**config.mk**
```make
export PLATFORM = ihp-sg13g2
export DESIGN_NAME = mem_arbiter
export DESIGN_NICKNAME = d
export VERILOG_FILES = /design/src/rtl/mem_arbiter_pkg.sv /design/src/rtl/mem_arbiter_rr_pick2.sv /design/src/rtl/mem_arbiter.sv
export SDC_FILE = /design/constraint.sdc
export NUM_CORES = 1
export LEC_CHECK = 0
export BUFFER_PORTS_ARGS = -buffer_cell sg13g2_buf_2
export CAP_MARGIN = 20
export CORE_ASPECT_RATIO = 0.75
export CORE_MARGIN = 20
export CORE_UTILIZATION = 36
export CTS_BUF_LIST = sg13g2_buf_16
export DETAILED_ROUTE_END_ITERATION = 8
export PLACE_DENSITY_LB_ADDON = 0.2
export SYNTH_ARGS = -nofsm -noshare
export SYNTH_HDL_FRONTEND = slang
export SYNTH_HIERARCHICAL = 1
export SYNTH_SLANG_ARGS = --single-unit
```
**constraint.sdc**
```tcl
create_clock -name clk -period 1.9 [get_ports clk]
set_input_delay 0.19 -clock clk [delete_from_list [all_inputs] [get_ports clk]]
set_output_delay 0.19 -clock clk [all_outputs]
set_load 0.005 [all_outputs]
```
**src/rtl/mem_arbiter_pkg.sv**
```systemverilog
// Shared types and constants for the two-port data-memory arbiter.
// Port indices double as the encoding of the last-grant bit.
package mem_arbiter_pkg;

   typedef enum logic {
      ST_OPEN   = 1'b0,
      ST_LOCKED = 1'b1
   } arb_state_t;

   localparam logic PORT_C = 1'b0;
   localparam logic PORT_D = 1'b1;

   localparam int LOCK_MAX_DEFAULT = 16;

endpackage

```
**src/rtl/mem_arbiter_rr_pick2.sv**
```systemverilog
// Two-way round-robin select: on contention the port not granted last wins.
module rr_pick2
   import mem_arbiter_pkg::*;
(
   input  logic req_c,
   input  logic req_d,
   input  logic last_gnt,
   output logic pick_c,
   output logic pick_d
);

   always_comb begin
      pick_c = req_c & (~req_d | (last_gnt == PORT_D));
      pick_d = req_d & (~req_c | (last_gnt == PORT_C));
   end

endmodule

```
**src/rtl/mem_arbiter.sv**
```systemverilog
// Core/DMA arbiter in front of a single-ported data memory, with a bounded
// ownership lock for the DMA port and one-cycle read return.
module mem_arbiter
   import mem_arbiter_pkg::*;
#(
   parameter int AW       = 32,
   parameter int LOCK_MAX = LOCK_MAX_DEFAULT
) (
   input  logic          clk,
   input  logic          reset,
   input  logic          c_req,
   input  logic          c_we,
   input  logic [3:0]    c_be,
   input  logic [AW-1:0] c_addr,
   input  logic [31:0]   c_wdata,
   output logic          c_gnt,
   output logic          c_rvalid,
   output logic          c_stall,
   input  logic          d_req,
   input  logic          d_we,
   input  logic          d_lock,
   input  logic [3:0]    d_be,
   input  logic [AW-1:0] d_addr,
   input  logic [31:0]   d_wdata,
   output logic          d_gnt,
   output logic          d_rvalid,
   output logic [31:0]   rdata,
   output logic          mem_en,
   output logic          mem_we,
   output logic [3:0]    mem_be,
   output logic [AW-1:0] mem_a,
   output logic [31:0]   mem_wd,
   input  logic [31:0]   mem_rd
);

   localparam int CW = $clog2(LOCK_MAX + 1);
   // The granting cycle that enters LOCKED is the first owned cycle, so the
   // counter leaves LOCKED after LOCK_MAX-1 further cycles.
   localparam logic [CW-1:0] LOCK_LAST = CW'(LOCK_MAX - 2);

   arb_state_t    state_reg, state_next;
   logic [CW-1:0] lock_cnt_reg, lock_cnt_next;
   logic          rearm_reg, rearm_next;
   logic          last_gnt_reg, last_gnt_next;
   logic          c_pend_reg, d_pend_reg;
   logic          pick_c, pick_d;
   logic          lock_hold;

   rr_pick2 u_pick (
      .req_c   (c_req),
      .req_d   (d_req),
      .last_gnt(last_gnt_reg),
      .pick_c  (pick_c),
      .pick_d  (pick_d)
   );

   // A LOCKED cycle with d_lock low is already ordinary open arbitration.
   assign lock_hold = (state_reg == ST_LOCKED) && d_lock;

   always_comb begin
      c_gnt = 1'b0;
      d_gnt = 1'b0;
      if (!reset) begin
         if (lock_hold) begin
            d_gnt = d_req;
         end else begin
            c_gnt = pick_c;
            d_gnt = pick_d;
         end
      end
   end

   assign c_stall  = c_req & ~c_gnt;
   assign mem_en   = c_gnt | d_gnt;
   assign rdata    = mem_rd;
   assign c_rvalid = c_pend_reg;
   assign d_rvalid = d_pend_reg;

   always_comb begin
      mem_we = 1'b0;
      mem_be = 4'b0000;
      mem_a  = c_addr;
      mem_wd = c_wdata;
      if (d_gnt) begin
         mem_we = d_we;
         mem_be = d_be;
         mem_a  = d_addr;
         mem_wd = d_wdata;
      end else if (c_gnt) begin
         mem_we = c_we;
         mem_be = c_be;
      end
   end

   always_comb begin
      state_next    = state_reg;
      lock_cnt_next = lock_cnt_reg;
      rearm_next    = rearm_reg | ~d_lock;
      last_gnt_next = last_gnt_reg;
      if (c_gnt) begin
         last_gnt_next = PORT_C;
      end else if (d_gnt) begin
         last_gnt_next = PORT_D;
      end
      case (state_reg)
         ST_OPEN: begin
            if (d_gnt && d_lock && rearm_reg) begin
               state_next    = ST_LOCKED;
               lock_cnt_next = '0;
            end
         end
         ST_LOCKED: begin
            if (!d_lock) begin
               state_next = ST_OPEN;
            end else if (lock_cnt_reg == LOCK_LAST) begin
               // Forced release: core gets the next contention and the
               // DMA must drop d_lock before it can lock again.
               state_next    = ST_OPEN;
               rearm_next    = 1'b0;
               last_gnt_next = PORT_D;
            end else begin
               lock_cnt_next = lock_cnt_reg + CW'(1);
            end
         end
         default: state_next = ST_OPEN;
      endcase
   end

   always_ff @(posedge clk or posedge reset) begin
      if (reset) begin
         state_reg    <= ST_OPEN;
         lock_cnt_reg <= '0;
         rearm_reg    <= 1'b1;
         last_gnt_reg <= PORT_D;
         c_pend_reg   <= 1'b0;
         d_pend_reg   <= 1'b0;
      end else begin
         state_reg    <= state_next;
         lock_cnt_reg <= lock_cnt_next;
         rearm_reg    <= rearm_next;
         last_gnt_reg <= last_gnt_next;
         c_pend_reg   <= c_gnt & ~c_we;
         d_pend_reg   <= d_gnt & ~d_we;
      end
   end

endmodule
```
Yosys cells after proc, flatten, opt, wreduce, memory -nomap -nowiden
Cells that the tools add are included.
Widths: inputs -> output; s select.

word-level totals
  bits in registers = 10
  output and inout bits = 107
  input bits = 175
  word-level logic and storage cells = 58

cells by class
  $add $sub $neg = 1
  multiplexer cells = 26
  equality and inequality tests = 4
  reduce and logical (&&, ||, !) cells = 4
  bitwise operators = 17

operators with widths
  operator             count
  $mux 32              2
  $mux 1               17
  $mux 5               3
  $pmux 5 s2           1
  $mux 4               2
  $not 1->1            8
  $ne 2x2->1 const B   3
  $add 5x1->5 const B  1
  $and 1x1->1          5
  $eq 5x4->1 const B   1
  $or 1x1->1           4
  $logic_and 1x1->1    3
  $reduce_and 3->1     1
  $pmux 1 s2           1

Logic depth before layout (Yosys ltp)
Gate-level depths: netlist (run 1).

  depth in word-level cells = 10
  mapped depth = 7
  depth with buffers taken out = 7

Cells and area by module
The synthesis (run 1) kept the hierarchy.

by module, submodules not included
  module       times used  seq. area each (um^2)  cells an instance  area each (um^2)
  mem_arbiter  1           489.9                  184                2948.4
  rr_pick2     1           0.0                    4                  32.7

Least setup slack after synthesis (run 1)
Ideal clock, no wire load.

  path type = input -> output
  start point = input port d_req
  end point = output port mem_a[0]
  data required time = 1710 ps
  path slack = 794 ps
  data arrival time = 916 ps
  cell stages on the path = 7
  buffers on the path = 2
  cells stage by stage = inv_1 -> a21oi_1 -> nor2b_2 -> mux2_2 -> buf_16 -> buf_16 -> mux2_1

on the way
  longest elaborated chain between the ends = 4

RTL lines
  element           line                        text
  start, declared   mem_arbiter.sv:19           input logic d_req,
  $and 1x1->1       mem_arbiter_rr_pick2.sv:14  pick_d = req_d & (~req_c | (last_gnt == PORT_C));
  named net pick_d  mem_arbiter.sv:46           logic pick_c, pick_d;
  $mux 1            mem_arbiter.sv:64           if (lock_hold) begin
  $mux 1            mem_arbiter.sv:63           if (!reset) begin
  $mux 32           mem_arbiter.sv:84           if (d_gnt) begin
  end, declared     mem_arbiter.sv:31           output logic [AW-1:0] mem_a,

The timed path passes the listed nets, and every way through them passes these cells.

Worst setup path in the final report (run 1)
  start point = register last_gnt_reg
  end point = output port mem_wd[31]

on the way
  longest elaborated chain between the ends = 6

RTL lines
  element                 line                        text
  start, declared         mem_arbiter.sv:44           logic last_gnt_reg, last_gnt_next;
  start signal, assigned  mem_arbiter.sv:141          last_gnt_reg <= last_gnt_next;
  $not 1->1               mem_arbiter_rr_pick2.sv:14
  $or 1x1->1              mem_arbiter_rr_pick2.sv:14
  $and 1x1->1             mem_arbiter_rr_pick2.sv:14
  named net pick_d        mem_arbiter.sv:46
  $mux 1                  mem_arbiter.sv:64
  $mux 1                  mem_arbiter.sv:63
  $mux 32                 mem_arbiter.sv:84
  end, declared           mem_arbiter.sv:32           output logic [31:0] mem_wd,

The timed path passes the listed nets, and every way through them passes these cells.

==> impl_metrics.py, run 1 <==
metrics = {
    "status": {
        "outcome": "completed",
    },
    "synth": {
        "synth_area_per_cell_um2": 15.9,
        "ys_types": 24,
        "ys_seq_area_share_pct": 16.4,
        "syn_area_um2": 2980,
        "yosys_warnings": 4,
        "ys_seq_elements": 10,
        "synthCells": 188,
        "synth_fp_nets": 363,
    },
    "timing": {
        "setup-tns-final_ps": 0,
        "timing.final.setup_violations": 0,
        "clock.fmax_mhz": 609,
        "max_slew.worst_pin.slew_ps": 230,
        "final_max_slew_viol_count": 0,
        "fin_crit_sh_pct": 86.4,
        "finalCriticalPeriod_ps": 1640,
        "final_hold_viol_count": 0,
        "fanout_violations": 0,
        "fin_skew_ps": 0.418,
        "slew_limit_headroom_pct": 90.8,
        "rsz_0062_raised_after_global_routing": "false",
    },
    "global_routing": {
        "first_global_vias": 2235,
        "grt_first_pass_wirelength_um": 17900,
        "overall_track_demand_over_capacity_in_global_routing_pct": 9.75,
        "maximum_number_of_pins_on_one_net_before_global_route_repair": 9,
        "antenna_found_initial": 0,
        "grt.overflow.total": 0,
    },
    "placement": {
        "routability_driven_placement_congestion_ratio": 0.725,
        "place.port_buffers": 217,
        "post-place-cells": 378,
        "hpwlAfterDp_um": 11700,
    },
    "worst_setup_path": {
        "setup.worst_path.class": "register to primary output",
        "worstSetupEndpointType": "primary output",
        "timing.critical_path.from_type": "register",
        "critical_path_arrival_ps": 1450,
        "worstPathRequired_ps": 1710,
        "timing.critical_path.fanout_max": 8,
    },
    "clock_tree": {
        "clock-root-buffer": "sg13g2_buf_16",
        "cts.path.max_buffers": 2,
        "clock_latency_ps": 120,
        "clock_pin_slew_of_the_registers_on_the_worst_case_setup_and_hold_paths_ps": 20,
        "post_cts.resized_instances": 0,
        "htreeDepth": 1,
        "tritoncts": "done",
        "cts_post_setup_buffers_inserted": 0,
        "cts.hold.buffers_added": 0,
        "cts_sinks": 10,
        "cts_inserted_buffers": 3,
    },
    "floorplan": {
        "num_rows": 20,
        "floorplan.core_area_um2": 7910,
        "fp.dieArea_um2": 17200,
        "die_h_um": 119,
        "die_width_um": 145,
        "initial_core_util_pct": 37.7,
        "tapcell.inserted": 0,
        "count_of_pins_on_the_block_boundary": 282,
    },
    "run": {
        "maxCapViolCount": 0,
    },
    "min_path": {
        "min-delay-path-class": "input port to register",
    },
    "layout": {
        "layoutNonFillerInstCount": 381,
        "drive_above_1_share_pct": 59.6,
        "layout.nets": 558,
        "antenna_cells": 0,
        "largest_register_ffs": 5,
        "area.growth.synth_to_final_pct": 53.8,
    },
    "route": {
        "detail_route.first_pass.iterations": 4,
        "postRouteAntennaNets": 0,
        "vias_post_dr": 2053,
        "first_iter_violations": 122,
        "routed_wire_length_per_instance_um": 33.9,
        "drt_wl_total_um": 12900,
        "drc": 0,
        "via_per_inst": 5.39,
    },
    "pwr": {
        "ir_drop_mv": 5.04,
        "power.leakage_nw": 246,
        "powerDensity_nw_per_um2": 265,
    },
}
[power by group]
part	internal [mW]	total (mW)	switching (mW)
clock network	0.229	0.298	0.0683
logic	0.319	0.520	0.201
registers	0.361	0.399	0.0384
[layout by cell type (no fill, tap or decap), drive strengths merged, types with 4 or more instances in the layout]
cell,count
buf,236
a21o,9
nor4,6
mux2,67
nand2,4
a21oi,5
dfrbpq,10
a221oi,5
inv,14
nor2b,8
[final timing paths]
path	slack (ps)	cells after the start	from	to
worst min-delay path	190	2	d_we	d_rvalid
worst max register to register	690	7	last_gnt_reg	last_gnt_reg
worst max-delay path	260	8	last_gnt_reg	mem_wd[31]
max in group asynchronous	1230	3	reset	lock_cnt_reg[2]
min in group asynchronous	420	2	reset	d_rvalid
worst min register to register	290	2	rearm_reg	rearm_reg
[logic make-up after synthesis]
kind of cell	count (synthesis)	synth area share, %
simple gates	34	11.1
compound gates	20	8.09
buf+inv	57	23.6
flops	10	16.4
mux	67	40.8
[synth_stat cells]
| master | number | area share [%] |
|---|---|---|
| sg13g2_and2_1 | 3 | 0.91 |
| sg13g2_nand2_1 | 4 | 0.97 |
| sg13g2_or2_1 | 1 | 0.30 |
| sg13g2_nand3b_1 | 3 | 1.3 |
| sg13g2_mux2_1 | 66 | 40 |
| sg13g2_buf_1 | 33 | 8.0 |
| sg13g2_buf_16 | 8 | 12 |
| sg13g2_buf_4 | 1 | 0.49 |
| sg13g2_buf_2 | 1 | 0.30 |
| sg13g2_nor2b_1 | 7 | 2.1 |
| sg13g2_nor4_1 | 6 | 2.2 |
| sg13g2_a21o_1 | 9 | 3.8 |
| sg13g2_mux2_2 | 1 | 0.67 |
| sg13g2_nor2_1 | 2 | 0.49 |
| sg13g2_dfrbpq_1 | 10 | 16 |
| sg13g2_nand3_1 | 2 | 0.61 |
| sg13g2_o21ai_1 | 1 | 0.30 |
| sg13g2_nand2b_1 | 3 | 0.91 |
| sg13g2_nand4_1 | 1 | 0.37 |
| sg13g2_or4_1 | 1 | 0.49 |
| sg13g2_a21oi_1 | 5 | 1.5 |
| sg13g2_a221oi_1 | 5 | 2.4 |
| sg13g2_nor2b_2 | 1 | 0.43 |
| sg13g2_inv_1 | 14 | 2.6 |
[layer usage]
metal	track usage, %	routed length, um
Metal5	0	0
Metal2	22.9	6610
Metal4	0.330	179
Metal3	16.6	6140
[final cells by class]
| class | count | area [um^2] |
|---|---|---|
| timing repair buffer | 233 | 2090 |
| clock buffer | 3 | 136 |
| sequential | 10 | 490 |
| inverter | 14 | 76.2 |
| multi-input combinational | 121 | 1790 |
| fill | 443 | 3330 |
[stage by stage]
stage               hold slack, ps  setup slack, ps  power [mW]  util, %  instance area [um^2]
global placement               278              371       0.911     56.2                  4450
CTS                            187              244        1.22     58.0                  4580
detailed placement             283              311       0.918     56.2                  4450
finish                         194              258        1.22     58.0                  4580
global route                   191              145        1.28     58.0                  4580
floorplan                      243              794       0.733        -                  2980
[critical path: stages, from the launching register on]
cell and delay, ps:
sg13g2_dfrbpq_1 180, sg13g2_inv_1 40, sg13g2_a21oi_1 100, sg13g2_nor2b_2 190, sg13g2_mux2_2 200, sg13g2_buf_1 110
sg13g2_buf_1 210, sg13g2_mux2_1 210, sg13g2_buf_2 90
Note: power is estimated with default switching activity, not from simulation.
==> inputs of run 2 (changes only) <==
--- a/config.mk
+++ b/config.mk
@@ -5,6 +5,7 @@
 export SDC_FILE = /design/constraint.sdc
 export NUM_CORES = 1
 export LEC_CHECK = 0
+export ABC_AREA = 1
 export BUFFER_PORTS_ARGS = -buffer_cell sg13g2_buf_2
 export CAP_MARGIN = 20
 export CORE_ASPECT_RATIO = 0.75
@@ -12,7 +13,7 @@
 export CORE_UTILIZATION = 36
 export CTS_BUF_LIST = sg13g2_buf_16
 export DETAILED_ROUTE_END_ITERATION = 8
-export PLACE_DENSITY_LB_ADDON = 0.2
+export PLACE_DENSITY_LB_ADDON = 0.05
 export SYNTH_ARGS = -nofsm -noshare
 export SYNTH_HDL_FRONTEND = slang
 export SYNTH_HIERARCHICAL = 1
==> impl_metrics.py, run 2 <==
metrics = {
    "min_path": {
        "hold_path_end": "c_rvalid",
        "min_path_cells": 2,
        "min-delay-path-class": "input port to register",
        "hold_path_startpoint": "c_we",
    },
    "clock_tree": {
        "cts.hold.buffers_added": 0,
        "clock_pin_slew_of_the_registers_on_the_worst_case_setup_and_hold_paths_ps": 20,
        "clock-root-buffer": "sg13g2_buf_16",
        "cts_sinks": 10,
        "cts_post_setup_buffers_inserted": 0,
        "cts.path.max_buffers": 2,
        "cts_inserted_buffers": 3,
        "clock_latency_ps": 120,
        "tritoncts": "done",
        "post_cts.resized_instances": 0,
        "htreeDepth": 1,
    },
    "layout": {
        "largest_register_ffs": 5,
        "layout.cells.most_common_list": "sg13g2_buf_2 (218), sg13g2_nand2_1 (82), sg13g2_inv_1 (77)",
        "area.growth.synth_to_final_pct": 55.6,
        "layout.core_utilization_pct": 59.5,
        "drive_above_1_share_pct": 43.6,
        "final-seq-area_um2": 490,
        "fillerInstances": 495,
        "final_area_um2": 4800,
        "multi_input_area_um2": 1580,
        "antenna_cells": 0,
        "most_common_cell_after_layout_fill_and_taps_aside": "sg13g2_buf_2",
        "layoutNonFillerInstCount": 523,
        "layout.nets": 700,
    },
    "floorplan": {
        "initial_core_util_pct": 38.3,
        "num_rows": 20,
        "count_of_pins_on_the_block_boundary": 282,
        "die_width_um": 147,
        "die_h_um": 120,
        "fp.dieArea_um2": 17600,
        "tapcell.inserted": 0,
        "floorplan.core_area_um2": 8060,
    },
    "route": {
        "postRouteAntennaNets": 0,
        "first_iter_violations": 104,
        "routed_wire_length_per_instance_um": 22.6,
        "via_per_inst": 4.55,
        "vias_post_dr": 2380,
        "detail_route.first_pass.iterations": 4,
        "drt_wl_total_um": 11800,
        "drc": 0,
    },
    "pwr": {
        "power.leakage_nw": 234,
        "finalPower_mw": 1.07,
        "ir_drop_mv": 5.53,
        "netSwitchingPower_mw": 0.302,
        "power.sequential.fraction_pct": 29.7,
        "powerDensity_nw_per_um2": 224,
        "power.clock.fraction_pct": 27.9,
        "cell_internal_pwr_mw": 0.772,
        "p_sw_share_pct": 28.1,
        "comb_power_share_pct": 42.4,
    },
    "timing": {
        "slew_limit_headroom_pct": 90.4,
        "finalCriticalPeriod_ps": 1480,
        "final_max_slew_viol_count": 0,
        "final_hold_viol_count": 0,
        "worst_slack_ps": 419,
        "timing.final.setup_violations": 0,
        "fin_hold_ws_ps": 195,
        "clock.fmax_mhz": 675,
        "fin_crit_sh_pct": 77.9,
        "rsz_0062_raised_after_global_routing": "false",
        "fin_skew_ps": 1.54,
        "setup-tns-final_ps": 0,
        "max_slew.worst_pin.slew_ps": 242,
        "fanout_violations": 0,
    },
    "synth": {
        "syn_area_um2": 3080,
        "ys_seq_area_share_pct": 15.9,
        "synth_fp_nets": 501,
        "yosys.cell_count.top_type": "sg13g2_nand2_1",
        "synth.area.top_cells": "sg13g2_o21ai_1 (20%), sg13g2_nand2_1 (19%), sg13g2_dfrbpq_1 (16%), sg13g2_inv_1 (14%), sg13g2_buf_8 (8.4%)",
        "ys_types": 21,
        "synthCells": 326,
        "ys_seq_elements": 10,
        "cell_type_with_the_highest_aggregate_area_in_the_netlist": "sg13g2_o21ai_1",
        "yosysTopAreaCellShare_pct": 20.0,
        "yosys_warnings": 4,
        "synth.cells.most_frequent": "sg13g2_nand2_1 (82), sg13g2_inv_1 (77), sg13g2_o21ai_1 (68)",
        "synth_area_per_cell_um2": 9.46,
        "dominantRegCellSynth": "sg13g2_dfrbpq_1",
    },
    "worst_setup_path": {
        "worstPathRequired_ps": 1710,
        "cells_along_the_critical_path": "inv_1, a21oi_1, inv_1, a21oi_2, nand2_2, buf_2, buf_1, buf_1, o21ai_1, buf_2",
        "timing.rr.end": "d_rvalid",
        "reg2regPathDepth": 9,
        "worstSetupEndpointType": "primary output",
        "timing.critical_path.fanout_max": 8,
        "cpPeakStageDelay_ps": 180,
        "critical_path_arrival_ps": 1290,
        "setup.worst_path.class": "register to primary output",
        "worst_path_dominant_cell_family": "buffers and inverters",
        "worst-path-stages": 10,
        "crit-reg2reg-launch": "last_gnt_reg",
        "worst-r2r-setup-slack_ps": 770,
        "cp_num_buf_inv": 6,
        "cp_slowest_cell": "sg13g2_dfrbpq_1",
        "timing.critical_path.from_type": "register",
    },
    "placement": {
        "hpwlAfterDp_um": 10700,
        "post-place-cells": 520,
        "routability_driven_placement_congestion_ratio": 0.635,
        "preCtsSetupSlack_ps": 486,
        "placed_cell_area_um2": 4660,
        "place.port_buffers": 217,
    },
    "global_routing": {
        "overall_track_demand_over_capacity_in_global_routing_pct": 8.49,
        "grt_first_pass_wirelength_um": 16200,
        "maximum_number_of_pins_on_one_net_before_global_route_repair": 9,
        "grt.overflow.total": 0,
        "first_global_vias": 2377,
        "antenna_found_initial": 0,
    },
    "run": {
        "maxCapViolCount": 0,
    },
    "status": {
        "outcome": "completed",
    },
}
-- run 2: cell count changes in the layout (fill, tap and decap cells not counted), sizes merged, moves of 8 or more --
cell / before / now
a21o: 9 / 1
o21ai: 1 / 68
mux2: 67 / 0
buf: 236 / 246
nand2: 4 / 86
nand3: 2 / 10
inv: 14 / 78
nor2: 2 / 10
-- run 2: cell type report --
cell class | instances | area share [%]
Multi-Input combinational cell | 189 | 33.0
Timing Repair Buffer | 243 | 45.0
Sequential cell | 10 | 10.2
Inverter | 78 | 8.96
Clock buffer | 3 | 2.84
-- run 2: power by group through the flow --
stage                     sequential [mW]  clock (mW)  combinational (mW)
after floorplan                     0.319           0               0.251
after global placement              0.321           0               0.451
after detailed placement            0.321           0               0.456
after CTS                           0.319       0.303               0.458
after global routing                0.320       0.313               0.503
final                               0.319       0.300               0.455
-- run 2: worst max-delay path by stage --
stage                       startpoint         to  slack (ps)
after floorplan                  reset  mem_be[0]         910
after global placement           d_req  mem_a[19]         510
after detailed placement        d_lock  mem_a[13]         490
after CTS                 last_gnt_reg  mem_a[13]         400
after global routing      last_gnt_reg  mem_a[12]         230
final                     last_gnt_reg  mem_a[13]         420
-- run 2: cells by family (layout without fill, tap and decap cells) --
logic type / Yosys count / count (layout) / synth area share (%)
buf+inv: 127 / 324 / 32.8
simple gates: 115 / 115 / 29.1
compound gates: 73 / 73 / 21.8
flops: 10 / 10 / 15.9
xor+xnor: 1 / 1 / 0.471
-- run 2: routing by layer --
layer | wire length, um | vias up | global-route usage (%)
Metal1 | - | 1350 | -
Metal2 | 6010 | 993 | 19.6
Metal3 | 5620 | 37 | 14.8
Metal4 | 188 | 0 | 0.189
Metal5 | 0 | - | 0
